**config.mk**
```make
export PLATFORM = asap7
export DESIGN_NAME = pca9685_servo_sequencer
export DESIGN_NICKNAME = d
export VERILOG_FILES = /design/src/rtl/pca9685_servo_sequencer.sv
export SDC_FILE = /design/constraint.sdc
export NUM_CORES = 1
export LEC_CHECK = 0
export ABC_AREA = 0
export BUFFER_PORTS_ARGS = -buffer_cell BUFx2_ASAP7_75t_R
export CAP_MARGIN = 10
export CORE_UTILIZATION = 60
export CORNER = BC
export DETAILED_ROUTE_END_ITERATION = 10
export GPL_TIMING_DRIVEN = 0
export PLACE_DENSITY = 0.85
export SLEW_MARGIN = 20
export SYNTH_ARGS = -nofsm -noshare
export SYNTH_HDL_FRONTEND = slang
export SYNTH_SLANG_ARGS = --single-unit
```
**constraint.sdc**
```tcl
# times in ps, capacitances in fF
create_clock -name i_clk -period 920 [get_ports i_clk]
set_input_delay 0 -clock i_clk [delete_from_list [all_inputs] [get_ports i_clk]]
set_output_delay 0 -clock i_clk [all_outputs]
set_load 2 [all_outputs]
```
**src/rtl/pca9685_servo_sequencer.sv**
```systemverilog
// pca9685_servo_sequencer
//   Sequences PCA9685 register writes for a group of servo channels.
//   After reset it runs the chip init: MODE1 sleep, PRE_SCALE, MODE1 run.
//   It then sweeps the channels once per refresh tick. Each sweep writes the
//   four ON/OFF registers only for channels whose pulse width changed.
//   Writes are handed to an external I2C frame engine through a
//   request/done handshake.
//
//   Build option: define SERVO_CLAMP_EN to clamp every channel value to
//   [MIN_CNT, MAX_CNT] before it is compared and written.
//
// Ports
//   i_clk, i_rst   clock; asynchronous active-high reset
//   i_enable       1 = new sweeps may start
//   i_force        pulse: the next sweep rewrites every channel
//   i_pulse        12-bit OFF count per channel (ch c at [12c+11:12c])
//   o_wr_req       byte-write request, held until i_wr_done is sampled
//   o_reg_addr     register address, valid while o_wr_req is high
//   o_wr_data      register data, valid while o_wr_req is high
//   i_wr_done      one-cycle completion pulse from the frame engine
//   i_wr_err       qualified by i_wr_done: the write failed
//   o_ready        init sequence complete
//   o_busy         sequencer is doing anything other than waiting for a tick
//   o_err          sticky write-failure flag
module pca9685_servo_sequencer #(
  parameter int          N_CH        = 4,
  parameter int          CH_BASE     = 0,
  parameter logic [7:0]  PRESCALE    = 8'h79,
  parameter int          REFRESH_DIV = 1000000,
  parameter logic [11:0] MIN_CNT     = 12'd102,
  parameter logic [11:0] MAX_CNT     = 12'd512
) (
  input  logic              i_clk,
  input  logic              i_rst,
  input  logic              i_enable,
  input  logic              i_force,
  input  logic [12*N_CH-1:0] i_pulse,
  output logic              o_wr_req,
  output logic [7:0]        o_reg_addr,
  output logic [7:0]        o_wr_data,
  input  logic              i_wr_done,
  input  logic              i_wr_err,
  output logic              o_ready,
  output logic              o_busy,
  output logic              o_err
);

  localparam int CH_W   = $clog2(N_CH) + 1;
  localparam int TICK_W = $clog2(REFRESH_DIV);

`ifdef SERVO_CLAMP_EN
  localparam bit CLAMP_EN = 1'b1;
`else
  localparam bit CLAMP_EN = 1'b0;
`endif

  typedef enum logic [3:0] {
    S_INIT_SLEEP,
    S_INIT_PRE,
    S_INIT_RUN,
    S_WAIT_TICK,
    S_SCAN,
    S_WR_ONL,
    S_WR_ONH,
    S_WR_OFFL,
    S_WR_OFFH
  } state_t;

  state_t            state_q, state_d;
  logic [CH_W-1:0]   ch_q, ch_d;
  logic [11:0]       snap_q, snap_d;
  logic [TICK_W-1:0] tickCnt_q, tickCnt_d;
  logic              tickPending_q, tickPending_d;
  logic              forcePending_q, forcePending_d;
  logic              forceLatched_q, forceLatched_d;
  logic              req_q, req_d;
  logic [7:0]        addr_q, addr_d;
  logic [7:0]        data_q, data_d;
  logic              ready_q, ready_d;
  logic              err_q, err_d;
  logic              busy_q, busy_d;

  logic [11:0]       shadow_q [N_CH];
  logic [N_CH-1:0]   shadowValid_q;
  logic              shadowWr;
  logic              shadowInv;

  logic [11:0]       pulseEff [N_CH];
  logic [11:0]       curPulse;
  logic [11:0]       curShadow;
  logic              curValid;
  logic              dirty;
  logic              tickWrap;
  logic              isWrite;
  logic [7:0]        chIdx;
  logic [7:0]        ledBase;
  logic [7:0]        wAddr;
  logic [7:0]        wData;

  // Effective per-channel value, optionally clamped.
  always_comb begin
    for (int c = 0; c < N_CH; c++) begin
      pulseEff[c] = i_pulse[12*c +: 12];
      if (CLAMP_EN) begin
        if (pulseEff[c] < MIN_CNT) begin
          pulseEff[c] = MIN_CNT;
        end else if (pulseEff[c] > MAX_CNT) begin
          pulseEff[c] = MAX_CNT;
        end
      end
    end
  end

  // Select the value and shadow of the channel under the scan pointer.
  // The pointer runs one past the last channel, which selects nothing.
  always_comb begin
    curPulse  = '0;
    curShadow = '0;
    curValid  = 1'b0;
    for (int c = 0; c < N_CH; c++) begin
      if (ch_q == CH_W'(c)) begin
        curPulse  = pulseEff[c];
        curShadow = shadow_q[c];
        curValid  = shadowValid_q[c];
      end
    end
    dirty = !curValid || forceLatched_q || (curPulse != curShadow);
  end

  // Register address and data for the write owned by the current state.
  always_comb begin
    chIdx   = 8'(CH_BASE) + 8'(ch_q);
    ledBase = 8'h06 + (chIdx << 2);
    wAddr   = 8'h00;
    wData   = 8'h00;
    isWrite = 1'b1;
    case (state_q)
      S_INIT_SLEEP: begin wAddr = 8'h00;          wData = 8'h10; end
      S_INIT_PRE:   begin wAddr = 8'hFE;          wData = PRESCALE; end
      S_INIT_RUN:   begin wAddr = 8'h00;          wData = 8'h00; end
      S_WR_ONL:     begin wAddr = ledBase;        wData = 8'h00; end
      S_WR_ONH:     begin wAddr = ledBase + 8'd1; wData = 8'h00; end
      S_WR_OFFL:    begin wAddr = ledBase + 8'd2; wData = snap_q[7:0]; end
      S_WR_OFFH:    begin wAddr = ledBase + 8'd3; wData = {4'h0, snap_q[11:8]}; end
      default:      isWrite = 1'b0;
    endcase
  end

  // Next-state logic. A write state raises its request in the first cycle
  // it sees the request low, so consecutive writes always leave one idle
  // cycle. A dirty channel found in S_SCAN raises the ON_L request straight
  // away, which keeps the gap at one cycle across channel groups as well.
  always_comb begin
    state_d        = state_q;
    ch_d           = ch_q;
    snap_d         = snap_q;
    req_d          = req_q;
    addr_d         = addr_q;
    data_d         = data_q;
    ready_d        = ready_q;
    err_d          = err_q;
    shadowWr       = 1'b0;
    shadowInv      = 1'b0;
    tickWrap       = (tickCnt_q == TICK_W'(REFRESH_DIV - 1));
    tickCnt_d      = tickWrap ? '0 : tickCnt_q + TICK_W'(1);
    tickPending_d  = tickPending_q | tickWrap;
    forcePending_d = forcePending_q | i_force;
    forceLatched_d = forceLatched_q;

    if (isWrite) begin
      if (!req_q) begin
        req_d  = 1'b1;
        addr_d = wAddr;
        data_d = wData;
      end else if (i_wr_done) begin
        req_d = 1'b0;
        if (i_wr_err) begin
          err_d   = 1'b1;
          ready_d = 1'b0;
          state_d = S_INIT_SLEEP;
        end else begin
          case (state_q)
            S_INIT_SLEEP: state_d = S_INIT_PRE;
            S_INIT_PRE:   state_d = S_INIT_RUN;
            S_INIT_RUN: begin
              ready_d   = 1'b1;
              shadowInv = 1'b1;
              state_d   = S_WAIT_TICK;
            end
            S_WR_ONL:     state_d = S_WR_ONH;
            S_WR_ONH:     state_d = S_WR_OFFL;
            S_WR_OFFL:    state_d = S_WR_OFFH;
            S_WR_OFFH: begin
              shadowWr = 1'b1;
              ch_d     = ch_q + CH_W'(1);
              state_d  = S_SCAN;
            end
            default:      state_d = S_INIT_SLEEP;
          endcase
        end
      end
    end else if (state_q == S_WAIT_TICK) begin
      if (tickPending_q && i_enable) begin
        tickPending_d  = tickWrap;
        forceLatched_d = forcePending_q;
        forcePending_d = i_force;
        ch_d           = '0;
        state_d        = S_SCAN;
      end
    end else if (state_q == S_SCAN) begin
      if ((ch_q >= CH_W'(N_CH)) || !i_enable) begin
        forceLatched_d = 1'b0;
        state_d        = S_WAIT_TICK;
      end else if (dirty) begin
        snap_d  = curPulse;
        req_d   = 1'b1;
        addr_d  = ledBase;
        data_d  = 8'h00;
        state_d = S_WR_ONL;
      end else begin
        ch_d = ch_q + CH_W'(1);
      end
    end else begin
      state_d = S_INIT_SLEEP;
    end

    busy_d = (state_d != S_WAIT_TICK);
  end

  // Control and handshake registers.
  always_ff @(posedge i_clk or posedge i_rst) begin
    if (i_rst) begin
      state_q        <= S_INIT_SLEEP;
      ch_q           <= '0;
      snap_q         <= '0;
      tickCnt_q      <= '0;
      tickPending_q  <= 1'b0;
      forcePending_q <= 1'b0;
      forceLatched_q <= 1'b0;
      req_q          <= 1'b0;
      addr_q         <= '0;
      data_q         <= '0;
      ready_q        <= 1'b0;
      err_q          <= 1'b0;
      busy_q         <= 1'b0;
    end else begin
      state_q        <= state_d;
      ch_q           <= ch_d;
      snap_q         <= snap_d;
      tickCnt_q      <= tickCnt_d;
      tickPending_q  <= tickPending_d;
      forcePending_q <= forcePending_d;
      forceLatched_q <= forceLatched_d;
      req_q          <= req_d;
      addr_q         <= addr_d;
      data_q         <= data_d;
      ready_q        <= ready_d;
      err_q          <= err_d;
      busy_q         <= busy_d;
    end
  end

  // Shadow copy of the last value written per channel.
  always_ff @(posedge i_clk or posedge i_rst) begin
    if (i_rst) begin
      shadowValid_q <= '0;
      for (int c = 0; c < N_CH; c++) begin
        shadow_q[c] <= '0;
      end
    end else if (shadowInv) begin
      shadowValid_q <= '0;
    end else if (shadowWr) begin
      for (int c = 0; c < N_CH; c++) begin
        if (ch_q == CH_W'(c)) begin
          shadow_q[c]      <= snap_q;
          shadowValid_q[c] <= 1'b1;
        end
      end
    end
  end

  assign o_wr_req   = req_q;
  assign o_reg_addr = addr_q;
  assign o_wr_data  = data_q;
  assign o_ready    = ready_q;
  assign o_busy     = busy_q;
  assign o_err      = err_q;

endmodule

```
==> metrics.md, run 1 <==
| Metric | Value |
|---|---|
| Status | `finished clean` |
| Pre-CTS setup slack | `568.7 ps` |
| Hold Vio Cnt, Final | `0` |
| Worst-margin pin slew | `94.85 ps` |
| Syn Inst Count | `686` |
| Die X | `14.72 um` |
| Die Y | `14.72 um` |
| Rows | `46` |
| Post-CTS Setup Inserts | `0` |
| Dpl hpwl | `1642 um` |
| Post-synth top area cell | `DFFASRHQNx1` |
| Inserted Clock Buffers | `17` |
| Core area | `157.6 sq um` |
| Peak supply drop | `1.793 mV` |
| Primary FF master, synth | `DFFASRHQNx1` |
| Die ar. | `216.6 sq um` |
| Global route hottest layer | `M2` |
| Top post-synthesis cells by count | `DFFASRHQNx1, NAND2x1, INVx1` |
| Worst min path class | `input port to register` |
| Global-route wire length before repair | `3629 um` |
| Worst path cell trace | `INVx2 > BUFx2 > AND4x1 > AOI211x1 > AO222x2 > OR4x1 > OR4x2 > NAND2x2 > AND2x4 > BUFx6f > AO21x2` |
| RSZ-0062 raised after global routing | `false` |
| Data required time at the worst endpoint | `967 ps` |
| LEAKAGE | `72.38 nW` |
| Register area | `42.84 sq um` |
| Final setup fails | `0` |
| Vias in the first global route | `7209` |
| Yosys warns | `1` |
| Final core occ | `0.7577` |
| Worst skew pair latency | `62 ps` |
| Slowest stage delay, CP | `58 ps` |
| M4 Track Usage GR | `0.04058` |
| CTS tree | `done` |
| Filler cells | `725` |
| Max-cap viol count | `0` |
| Vias per std cell | `7.295` |
| Gr usage total | `0.1348` |
| Pwr/cell area | `4574 nW/um^2` |
| Final WS setup | `558.9 ps` |
| P_int | `0.3804 mW` |
| Drt first pass iters | `4` |
| Logic pwr share | `0.252` |
| Clock Power Share | `0.404` |
| Distinct cells, synth | `41` |
| Tcrit/Tclk final | `0.3925` |
| Starting Density | `0.6158` |
| Max H-tree Level | `4` |
| Gp weighted congestion | `0.5955` |
| Part of the Yosys area used for sequential elements | `0.4413` |
| Syn avg cell area | `0.1415 sq um` |
| Iteration-0 DRC Markers | `198` |
| Share of the synthesized area in the top cell type | `0.4413` |
| Slowest CP cell | `DFFASRHQNx1` |
| Flops & latches, synth | `113` |
| Worst clock skew | `3.804 ps` |
| Max Freq | `2.769 GHz` |
| Most frequent cell after synthesis | `DFFASRHQNx1` |
| Ant diodes | `0` |
| Total power | `0.5463 mW` |
| Crit start category | `register` |
| Clock Path Buffers | `2` |
| Clock sinks | `113` |
| Final worst path period need | `361.1 ps` |
| I/O pin cnt | `74` |
| ANT nets after route | `0` |
| Share of layout cells above drive strength 1 | `0.3983` |
| Number of vias in the routed layout | `7631` |
| Synthesized cell area | `97.06 sq um` |
| Final wirelength | `2290 um` |
| Critical path class | `register to register` |
| Root buf cell | `BUFx4` |
| Sw Pwr | `0.1658 mW` |
| PortBufs | `72` |
| Layout overhead on the synthesized area | `23.04%` |
| Wire per inst | `2.189 um` |
| Maximum fanout along the worst path | `10` |
| Sw Share | `0.3036` |
| Layout net count | `997` |
| Slew Limit Headroom | `0.7036` |
| Largest net degree at the start of global routing | `51` |
| Multi-input logic area | `47.01 sq um` |
| Seq pwr share | `0.343` |
| Post-synthesis async set-or-reset flop share | `1.000` |
| Worst Setup End Kind | `register` |
| Arrival @ worst endpoint | `408 ps` |
| M2 usage in global routing | `0.2923` |
| Post-route DRC | `0` |
| Top cells by area, synth | `DFFASRHQNx1, AOI21x1, NAND2x1` |
| M3 Use GR | `0.2910` |
| R2r setup slk | `559 ps` |
| Remaining Overflow, GRT | `0` |
| Setup tns final | `0 ps` |
| Reg clk slew, reported paths | `11 ps` |
| Max-slew violation count | `0` |
==> power groups by stage <==
stage / registers, mW / clock network [mW] / logic (mW)
global route: 0.188 / 0.228 / 0.144
finish: 0.188 / 0.221 / 0.138
CTS: 0.187 / 0.221 / 0.137
detailed placement: 0.191 / 0 / 0.130
floorplan: 0.191 / 0 / 0.101
global placement: 0.192 / 0 / 0.127
==> critical path, delay by kind of cell, from the launching register on <==
kind	cells	cell delay [ps]
AO/OA/AOI/OAI	3	67
AND/OR/NAND/NOR	5	144
flip-flops	1	58
buffers and inverters	3	71
==> sequential cells by signal (all words and copies together), names as in the netlist, 3 cells and up <==
name,cells
ch_q,3
o_reg_addr,7
o_wr_data,8
shadowValid_q,4
shadow_q,48
snap_q,12
state_q,4
tickCnt_q,20
==> area by class of cell <==
| cell class | instances | area share |
|---|---|---|
| timing repair buffer | 126 | 0.08106 |
| clock inverter | 7 | 0.004883 |
| tap | 92 | 0.02246 |
| multi-input combinational | 454 | 0.3936 |
| tie | 113 | 0.04139 |
| inverter | 65 | 0.02429 |
| buffer | 53 | 0.03602 |
| sequential | 113 | 0.3587 |
| clock buffer | 23 | 0.03760 |
==> cell usage in the layout, fill, tap and decap left out, drive strengths merged, types with 16 or more instances in the layout <==
master     Yosys  final
DFFASRHQN    113    113
NAND2         71     71
AO21          28     28
AOI21         55     55
AND3          35     35
OA21          28     28
AND2          63     63
OA211         26     26
TIEHI          1    113
OR3           34     34
INV           65     72
XOR2          16     16
BUF           53    202
==> what timing repair did <==
action,in CTS,in global routing
resized for setup,0,0
hold endpoints to repair,133,1
setup endpoints to repair,0,0
hold buffers,50,2
==> cells by family after synthesis <==
kind of cell    share of synthesized area
simple gates                       0.2340
compound gates                     0.2192
buf+inv                           0.07391
flops                              0.4413
xor+xnor                          0.02974
fa+ha+maj                        0.001352
other cells                     0.0004507
==> path summary, 6_finish.rpt <==
| kind | from | to | cells after the start |
|---|---|---|---|
| hold reg to reg | o_reg_addr[4]$_DFFE_PP0P_ | o_reg_addr[4]$_DFFE_PP0P_ | 1 |
| min in group asynchronous | i_rst | tickPending_q$_DFF_PP0_ | 7 |
| max in group asynchronous | i_rst | tickCnt_q[3]$_DFF_PP0_ | 7 |
| hold / removal | i_pulse[20] | snap_q[8]$_DFFE_PP0P_ | 6 |
| setup reg to reg | ch_q[1]$_DFFE_PP0P_ | o_wr_data[1]$_DFFE_PP0P_ | 11 |
| setup / recovery | ch_q[1]$_DFFE_PP0P_ | o_wr_data[1]$_DFFE_PP0P_ | 11 |
==> through the flow <==
stage | cells | instance area, sq um | hold slack (ps)
after floorplan | 798 | 102.0 | 1.314
after global placement | 962 | 109.9 | 13.33
after detailed placement | 964 | 110.6 | 13.18
after CTS | 1044 | 119.3 | 0.3588
after global routing | 1046 | 119.4 | 0.6570
final | 1046 | 119.4 | 0.3760
==> metal layers <==
metal  share of wire  wire length (um)  vias up
M7                 0                 0        -
M6                 0                 0        0
M5             0.037                84        2
M4              0.13               301       92
M3              0.53              1212      679
M2              0.30               690     4120
M1                 -                 -     2738
No activity file was read; power rests on OpenSTA's default activity.
==> run 2: changes to the inputs <==
Clock period 920 ps to 358 ps, I/O delays scaled along.
==> run 2 against run 1 <==
Compared with the run above:
- power grew to 2.6 times the previous value
- final cell count grew 0.19%
- sequential share of layout area down 0.070 points
- flip-flop and latch count did not move
- critical endpoint is now tickCnt_q[19]$_DFF_PP0_
- largest cell class unchanged
- largest power group unchanged
==> metrics.md, run 2 (synthesized netlist as in run 1, its figures left out) <==
| Metric | Value |
|---|---|
| Status | `finished clean (unchanged)` |
| Finished Layout Cells | `1048 (was 1046)` |
| Commonest non-fill, non-tap cells in the layout | `BUFx2, DFFASRHQNx1, TIEHIx1, NAND2x1, INVx1 (unchanged)` |
| Data required time at the worst endpoint | `405 ps (was 967 ps)` |
| Vias in the first global route | `7209 (unchanged)` |
| Inserted Clock Buffers | `17 (unchanged)` |
| Layout net count | `999 (was 997)` |
| Post-route DRC | `0 (unchanged)` |
| Max-slew violation count | `0 (unchanged)` |
| RSZ-0062 raised after global routing | `false (unchanged)` |
| Pre-CTS setup slack | `6.678 ps (was 568.7 ps)` |
| Iteration-0 DRC Markers | `208 (was 198)` |
| Number of vias in the routed layout | `7715 (was 7631)` |
| Gr usage total | `0.1348 (unchanged)` |
| Starting Density | `0.6158 (unchanged)` |
| CP most frequent cell | `OR3x1` |
| Ant diodes | `0 (unchanged)` |
| Pwr/cell area | `11750 nW/um^2 (was 4574 nW/um^2)` |
| ANT nets after route | `0 (unchanged)` |
| Clock Path Buffers | `2 (unchanged)` |
| PortBufs | `72 (unchanged)` |
| Slowest stage delay, CP | `55 ps (was 58 ps)` |
| # resized after CTS | `0 (unchanged)` |
| Slew Limit Headroom | `0.6954 (was 0.7036)` |
| Max-cap viol count | `0 (unchanged)` |
| Sum of buffers and inverters on the critical path | `0 (was 3)` |
| Slowest CP cell | `DFFASRHQNx1 (unchanged)` |
| Maximum fanout along the worst path | `5 (was 10)` |
| Largest delay share family, worst path | `simple AND/OR/NAND/NOR gates (unchanged)` |
| Top Registers | `shadow_q: 48 flops, tickCnt_q: 20 flops, snap_q: 12 flops (unchanged)` |
| Wire per inst | `2.196 um (was 2.189 um)` |
| Final Cell Area | `119.7 sq um (was 119.4 sq um)` |
| Final setup fails | `0 (unchanged)` |
| Dpl hpwl | `1642 um (unchanged)` |
| Die Y | `14.72 um (unchanged)` |
| Layout overhead on the synthesized area | `23.28% (was 23.04%)` |
| Die X | `14.72 um (unchanged)` |
| Commonest non-fill, non-tap cell in the layout | `BUFx2 (unchanged)` |
| Worst min path class | `input port to register (unchanged)` |
| Worst-margin pin slew | `97.46 ps (was 94.85 ps)` |
| Arrival @ worst endpoint | `397 ps (was 408 ps)` |
| I/O pin cnt | `74 (unchanged)` |
| Vias per std cell | `7.362 (was 7.295)` |
| Final worst path period need | `349.7 ps (was 361.1 ps)` |
| Reg with most FFs | `shadow_q (unchanged)` |
| Worst clock skew | `4.315 ps (was 3.804 ps)` |
| LEAKAGE | `72.88 nW (was 72.38 nW)` |
| Final WS setup | `8.337 ps (was 558.9 ps)` |
| Share of layout cells above drive strength 1 | `0.3996 (was 0.3983)` |
| Rows | `46 (unchanged)` |
| Reg clk slew, reported paths | `12 ps (was 11 ps)` |
| Hold Vio Cnt, Final | `0 (unchanged)` |
| Largest net degree at the start of global routing | `51 (unchanged)` |
| CTS tree | `done (unchanged)` |
| Global-route wire length before repair | `3629 um (unchanged)` |
| Remaining Overflow, GRT | `0 (unchanged)` |
| Post-DP Area | `110.6 sq um (unchanged)` |
| Drt first pass iters | `4 (unchanged)` |
| Critical path class | `register to register (unchanged)` |
| Core area | `157.6 sq um (unchanged)` |
| Peak supply drop | `4.612 mV (was 1.793 mV)` |
| Final wirelength | `2301 um (was 2290 um)` |
| Die ar. | `216.6 sq um (unchanged)` |
| Root buf cell | `BUFx4 (unchanged)` |
| Gp weighted congestion | `0.5955 (unchanged)` |
| Largest register FFs | `48 (unchanged)` |
| Clock sinks | `113 (unchanged)` |
| Worst Setup End Kind | `register (unchanged)` |
| Tcrit/Tclk final | `0.9767 (was 0.3925)` |
| Worst path cell trace | `OR5x1 > OR3x1 > OR3x1 > OR5x1 > OR4x1 > OR3x1 > OR2x2 > XOR2x2 > AND2x4 (was INVx2 > BUFx2 > AND4x1 > AOI211x1 > AO222x2 > OR4x1 > OR4x2 > NAND2x2 > AND2x4 > BUFx6f > AO21x2)` |
| Inst Count DP | `964 (unchanged)` |
| Setup tns final | `0 ps (unchanged)` |
| Crit start category | `register (unchanged)` |
| Max H-tree Level | `4 (unchanged)` |
| Worst skew pair latency | `63 ps (was 62 ps)` |
| Max Freq | `2.860 GHz (was 2.769 GHz)` |
[run 2: changes by cell type in the layout (fill, tap and decap cells not counted), sizes merged]
cell / change
BUF: +2
[run 2: layout make-up]
type                    count  area, sq um
repair buffers            128        9.914
well taps                  92        2.683
fillers                   725        37.95
multi-input cells         454        47.01
inverters                  65        2.901
tie cells                 113        4.943
flip-flops and latches    113        42.84
plain buffers              53        4.301
clock buffers              23        4.491
clock inverters             7       0.5832
[run 2: per-stage QoR]
step / hold slack [ps] / utilization / total power, mW
floorplan: 1.314 / - / 0.7501
global placement: 13.33 / 0.6972 / 0.8204
detailed placement: 13.18 / 0.7015 / 0.8235
CTS: 0.3588 / 0.7568 / 1.400
global route: 0.6570 / 0.7592 / 1.440
finish: 1.504 / 0.7592 / 1.405
[run 2: layer usage]
metal / routed length, um / track usage / vias to the layer above
M5: 86 / 0.03359 / 0
M1: - / - / 2742
M3: 1206 / 0.2910 / 729
M6: 0 / 0 / 0
M2: 692 / 0.2923 / 4140
M4: 315 / 0.04058 / 104
M7: 0 / 0 / -
[run 2: path summary, 6_finish.rpt]
check / from / end / slack (ps) / cells past startpoint
max in group asynchronous: i_rst / tickCnt_q[3]$_DFF_PP0_ / 303 / 7
max reg2reg: tickCnt_q[0]$_DFF_PP0_ / tickCnt_q[19]$_DFF_PP0_ / 8 / 9
max: tickCnt_q[0]$_DFF_PP0_ / tickCnt_q[19]$_DFF_PP0_ / 8 / 9
min in group asynchronous: i_rst / tickPending_q$_DFF_PP0_ / 4 / 7
min: i_pulse[20] / snap_q[8]$_DFFE_PP0P_ / 2 / 6
min reg2reg: o_reg_addr[5]$_DFFE_PP0P_ / o_reg_addr[5]$_DFFE_PP0P_ / 40 / 1
[run 2: worst reg2reg max path: cells and delay by family (launching register included)]
kind / cells / stage delay [ps]
xor+xnor: 1 / 25
flops: 1 / 55
simple gates: 8 / 254
[run 2: where the power goes]
part	switching (mW)	leakage [nW]	internal, mW
Combinational	0.187	54.7	0.169
Clock	0.210	4.66	0.359
Sequential	0.0316	13.5	0.450
Total	0.428	72.9	0.977
[run 2: timing repair]
| action | 4_1_cts | 5_1_grt |
|---|---|---|
| setup endpoints to repair | 0 | 5 |
| hold endpoints to repair | 133 | 1 |
| setup buffers | 0 | 2 |
| hold buffers | 50 | 2 |
==> run 3: changes to the inputs <==
Settings changed: ABC_AREA 0 to 1.
==> run 3 against run 2 <==
Compared with the run above:
- area after synthesis up 19%
- global-route usage down 0.45 points
- hold slack improved by 0.45 ps
- final cell count rose by 26%
- count of clock-buffer cells in the layout rose by 4
- wire length rose by 14%
- first-iteration DRC count is 14% lower
- critical path type unchanged
- clock skew fell by 0.84 ps
==> metrics.md, run 3 <==
| Metric | Value |
|---|---|
| Crit start category | `register (unchanged)` |
| Iteration-0 DRC Markers | `178 (was 208)` |
| Die ar. | `251.6 sq um (was 216.6 sq um)` |
| Worst-margin pin slew | `92.62 ps (was 97.46 ps)` |
| Die Y | `15.86 um (was 14.72 um)` |
| Reg with most FFs | `shadow_q (unchanged)` |
| Dpl hpwl | `1860 um (was 1642 um)` |
| Final setup fails | `0 (unchanged)` |
| Clock sinks | `113 (unchanged)` |
| Inst Count DP | `1187 (was 964)` |
| Commonest non-fill, non-tap cells in the layout | `BUFx2, NOR2x1, INVx1, NAND2x1 (was BUFx2, DFFASRHQNx1, TIEHIx1, NAND2x1, INVx1)` |
| Final hold slack | `1.953 ps (was 1.504 ps)` |
| Gp weighted congestion | `0.5924 (was 0.5955)` |
| Primary FF master, synth | `DFFASRHQNx1 (unchanged)` |
| Top post-synthesis cells by count | `NOR2x1, INVx1, NAND2x1 (was DFFASRHQNx1, NAND2x1, INVx1)` |
| Part of the Yosys area used for sequential elements | `0.3715 (was 0.4413)` |
| Max-cap viol count | `0 (unchanged)` |
| I/O pin cnt | `74 (unchanged)` |
| RSZ-0062 raised after global routing | `false (unchanged)` |
| Critical path class | `register to register (unchanged)` |
| Remaining Overflow, GRT | `0 (unchanged)` |
| Layout net count | `1259 (was 999)` |
| Pre-CTS setup slack | `18.95 ps (was 6.678 ps)` |
| Post-synthesis async set-or-reset flop share | `1.000 (unchanged)` |
| ANT nets after route | `0 (unchanged)` |
| Yosys warns | `1 (unchanged)` |
| Share of layout cells above drive strength 1 | `0.2496 (was 0.3996)` |
| Distinct cells, synth | `32 (was 41)` |
| Tcrit/Tclk final | `0.9754 (was 0.9767)` |
| Inserted Clock Buffers | `17 (unchanged)` |
| Worst Setup End Kind | `register (unchanged)` |
| Largest register FFs | `48 (unchanged)` |
| Top cells by area, synth | `DFFASRHQNx1, NOR2x1, NAND2x1 (was DFFASRHQNx1, AOI21x1, NAND2x1)` |
| Most frequent cell after synthesis | `NOR2x1 (was DFFASRHQNx1)` |
| Final WS setup | `8.811 ps (was 8.337 ps)` |
| PortBufs | `73 (was 72)` |
| Max H-tree Level | `4 (unchanged)` |
| Maximum fanout along the worst path | `10 (was 5)` |
| Die X | `15.86 um (was 14.72 um)` |
| CP most frequent cell | `NAND2x1 (was OR3x1)` |
| Data required time at the worst endpoint | `404 ps (was 405 ps)` |
| Finished Layout Cells | `1320 (was 1048)` |
| Peak supply drop | `5.937 mV (was 4.612 mV)` |
| LEAKAGE | `79.27 nW (was 72.88 nW)` |
| CTS tree | `done (unchanged)` |
| Post-route DRC | `0 (unchanged)` |
| Flops & latches, synth | `113 (unchanged)` |
| Syn Inst Count | `898 (was 686)` |
| Rows | `51 (was 46)` |
| Top Registers | `shadow_q: 48 flops, tickCnt_q: 20 flops, snap_q: 12 flops (unchanged)` |
| Max Freq | `2.864 GHz (was 2.860 GHz)` |
| Global-route wire length before repair | `4098 um (was 3629 um)` |
| Vias in the first global route | `8386 (was 7209)` |
| Max-slew violation count | `0 (unchanged)` |
| Wire per inst | `1.986 um (was 2.196 um)` |
| Root buf cell | `BUFx4 (unchanged)` |
| Worst min path class | `input port to async pin (was input port to register)` |
| Slowest CP cell | `DFFASRHQNx1 (unchanged)` |
| Slowest stage delay, CP | `42 ps (was 55 ps)` |
| Pwr/cell area | `17990 nW/um^2 (was 11750 nW/um^2)` |
| Post-synth top area cell | `DFFASRHQNx1 (unchanged)` |
| Final wirelength | `2621 um (was 2301 um)` |
| Largest net degree at the start of global routing | `50 (was 51)` |
| Vias per std cell | `6.758 (was 7.362)` |
| Drt first pass iters | `4 (unchanged)` |
| Layout overhead on the synthesized area | `23.57% (was 23.28%)` |
| Slew Limit Headroom | `0.7106 (was 0.6954)` |
| Gr usage total | `0.1303 (was 0.1348)` |
| Final worst path period need | `349.2 ps (was 349.7 ps)` |
| Reg clk slew, reported paths | `10 ps (was 12 ps)` |
| Ant diodes | `0 (unchanged)` |
| Starting Density | `0.6058 (was 0.6158)` |
| Worst clock skew | `3.477 ps (was 4.315 ps)` |
| Worst-case reg-to-reg path depth | `16 (was 9)` |
| Syn avg cell area | `0.1284 sq um (was 0.1415 sq um)` |
| Number of vias in the routed layout | `8921 (was 7715)` |
| Worst skew pair latency | `62 ps (was 63 ps)` |
| Hold Vio Cnt, Final | `0 (unchanged)` |
| Commonest non-fill, non-tap cell in the layout | `BUFx2 (unchanged)` |
| Arrival @ worst endpoint | `396 ps (was 397 ps)` |
| Core area | `190.4 sq um (was 157.6 sq um)` |
| Status | `finished clean (unchanged)` |
| Setup tns final | `0 ps (unchanged)` |
| Synthesized cell area | `115.3 sq um (was 97.06 sq um)` |
| Share of the synthesized area in the top cell type | `0.3715 (was 0.4413)` |
| Worst path cell trace | `BUFx6f > INVx3 > NOR2x2 > BUFx3 > AOI22x1 > BUFx2 > NAND2x1 > XOR2x2 > NOR2x1 > NAND2x1 > NOR2x1 > AOI21x1 > BUFx6f > NAND2x1 > BUFx2 > OAI21x1 (was OR5x1 > OR3x1 > OR3x1 > OR5x1 > OR4x1 > OR3x1 > OR2x2 > XOR2x2 > AND2x4)` |
| Clock Path Buffers | `2 (unchanged)` |
## run 3: cell count changes in the layout (fill, tap and decap cells not counted), moves of 31 or more
cell	change
AO21x1	+43
INVx1	+82
AOI21x1	-43
OAI21x1	+32
NOR2x1	+136
OR3x1	-34
NAND2x1	+58
NAND3x1	+45
NOR3x1	+31
AND2x2	-38
## run 3: cells by family (layout without fill, tap and decap cells)
kind of cell	count (synthesis)	in the layout	share of synthesized area
and+or+nand+nor	439	439	0.3880
xor gates and xnor gates	20	20	0.02782
buffers and inverters	184	392	0.08421
DFF	113	113	0.3715
other	1	113	0.0003793
AOI/OAI and AO/OA	141	141	0.1281
## run 3: area by class of cell
cell class              count  area, sq um
inverters                 148        6.561
clock inverters             5       0.3937
plain buffers              36        3.222
repair buffers            176        13.47
clock buffers              27        5.365
flip-flops and latches    113        42.84
well taps                 102        2.974
fillers                   919        47.87
tie cells                 113        4.943
multi-input cells         600        62.72
## run 3: path summary, 6_finish.rpt
path / slack [ps] / endpoint / startpoint
min reg2reg: 36 / tickCnt_q[0]$_DFF_PP0_ / tickCnt_q[0]$_DFF_PP0_
min in group i_clk: 2 / snap_q[3]$_DFFE_PP0P_ / i_pulse[39]
max: 9 / snap_q[1]$_DFFE_PP0P_ / ch_q[0]$_DFFE_PP0P_
max reg2reg: 9 / snap_q[1]$_DFFE_PP0P_ / ch_q[0]$_DFFE_PP0P_
min: 2 / tickCnt_q[5]$_DFF_PP0_ / i_rst
max in group asynchronous: 290 / snap_q[3]$_DFFE_PP0P_ / i_rst
## run 3: where the power goes
group	total, mW	switching, mW	internal [mW]
registers	0.504	0.0455	0.458
logic	1.43	0.894	0.535
clock network	0.630	0.207	0.423
total	2.56	1.15	1.42
## run 3: timing repair
item	CTS	global route
setup buffers	0	6
endpoints found under the hold margin	103	0
hold buffers	95	0
resized for setup	0	3
setup endpoints to repair	0	5
## run 3: critical path, delay by kind of cell (launching register included)
kind	cells	cell delay [ps]
buffers and inverters	6	128
AND/OR/NAND/NOR	6	75
AO/OA/AOI/OAI	3	48
flip-flops	1	42
XOR/XNOR	1	28
## run 3: per-stage QoR
stage,total power [mW],area (sq um),utilization
detailed placement,1.817,129.2,0.6786
CTS,2.538,141.9,0.7453
finish,2.563,142.5,0.7485
floorplan,1.628,120.2,-
global route,2.634,142.5,0.7485
global placement,1.804,128.5,0.6751
## run 3: layer usage
| metal | vias to the layer above | routed length [um] | GRT usage |
|---|---|---|---|
| M7 | - | 0 | 0 |
| M6 | 0 | 0 | 0 |
| M5 | 0 | 59 | 0.02892 |
| M4 | 74 | 322 | 0.02814 |
| M3 | 668 | 1377 | 0.2848 |
| M2 | 4842 | 861 | 0.2913 |
| M1 | 3337 | - | - |
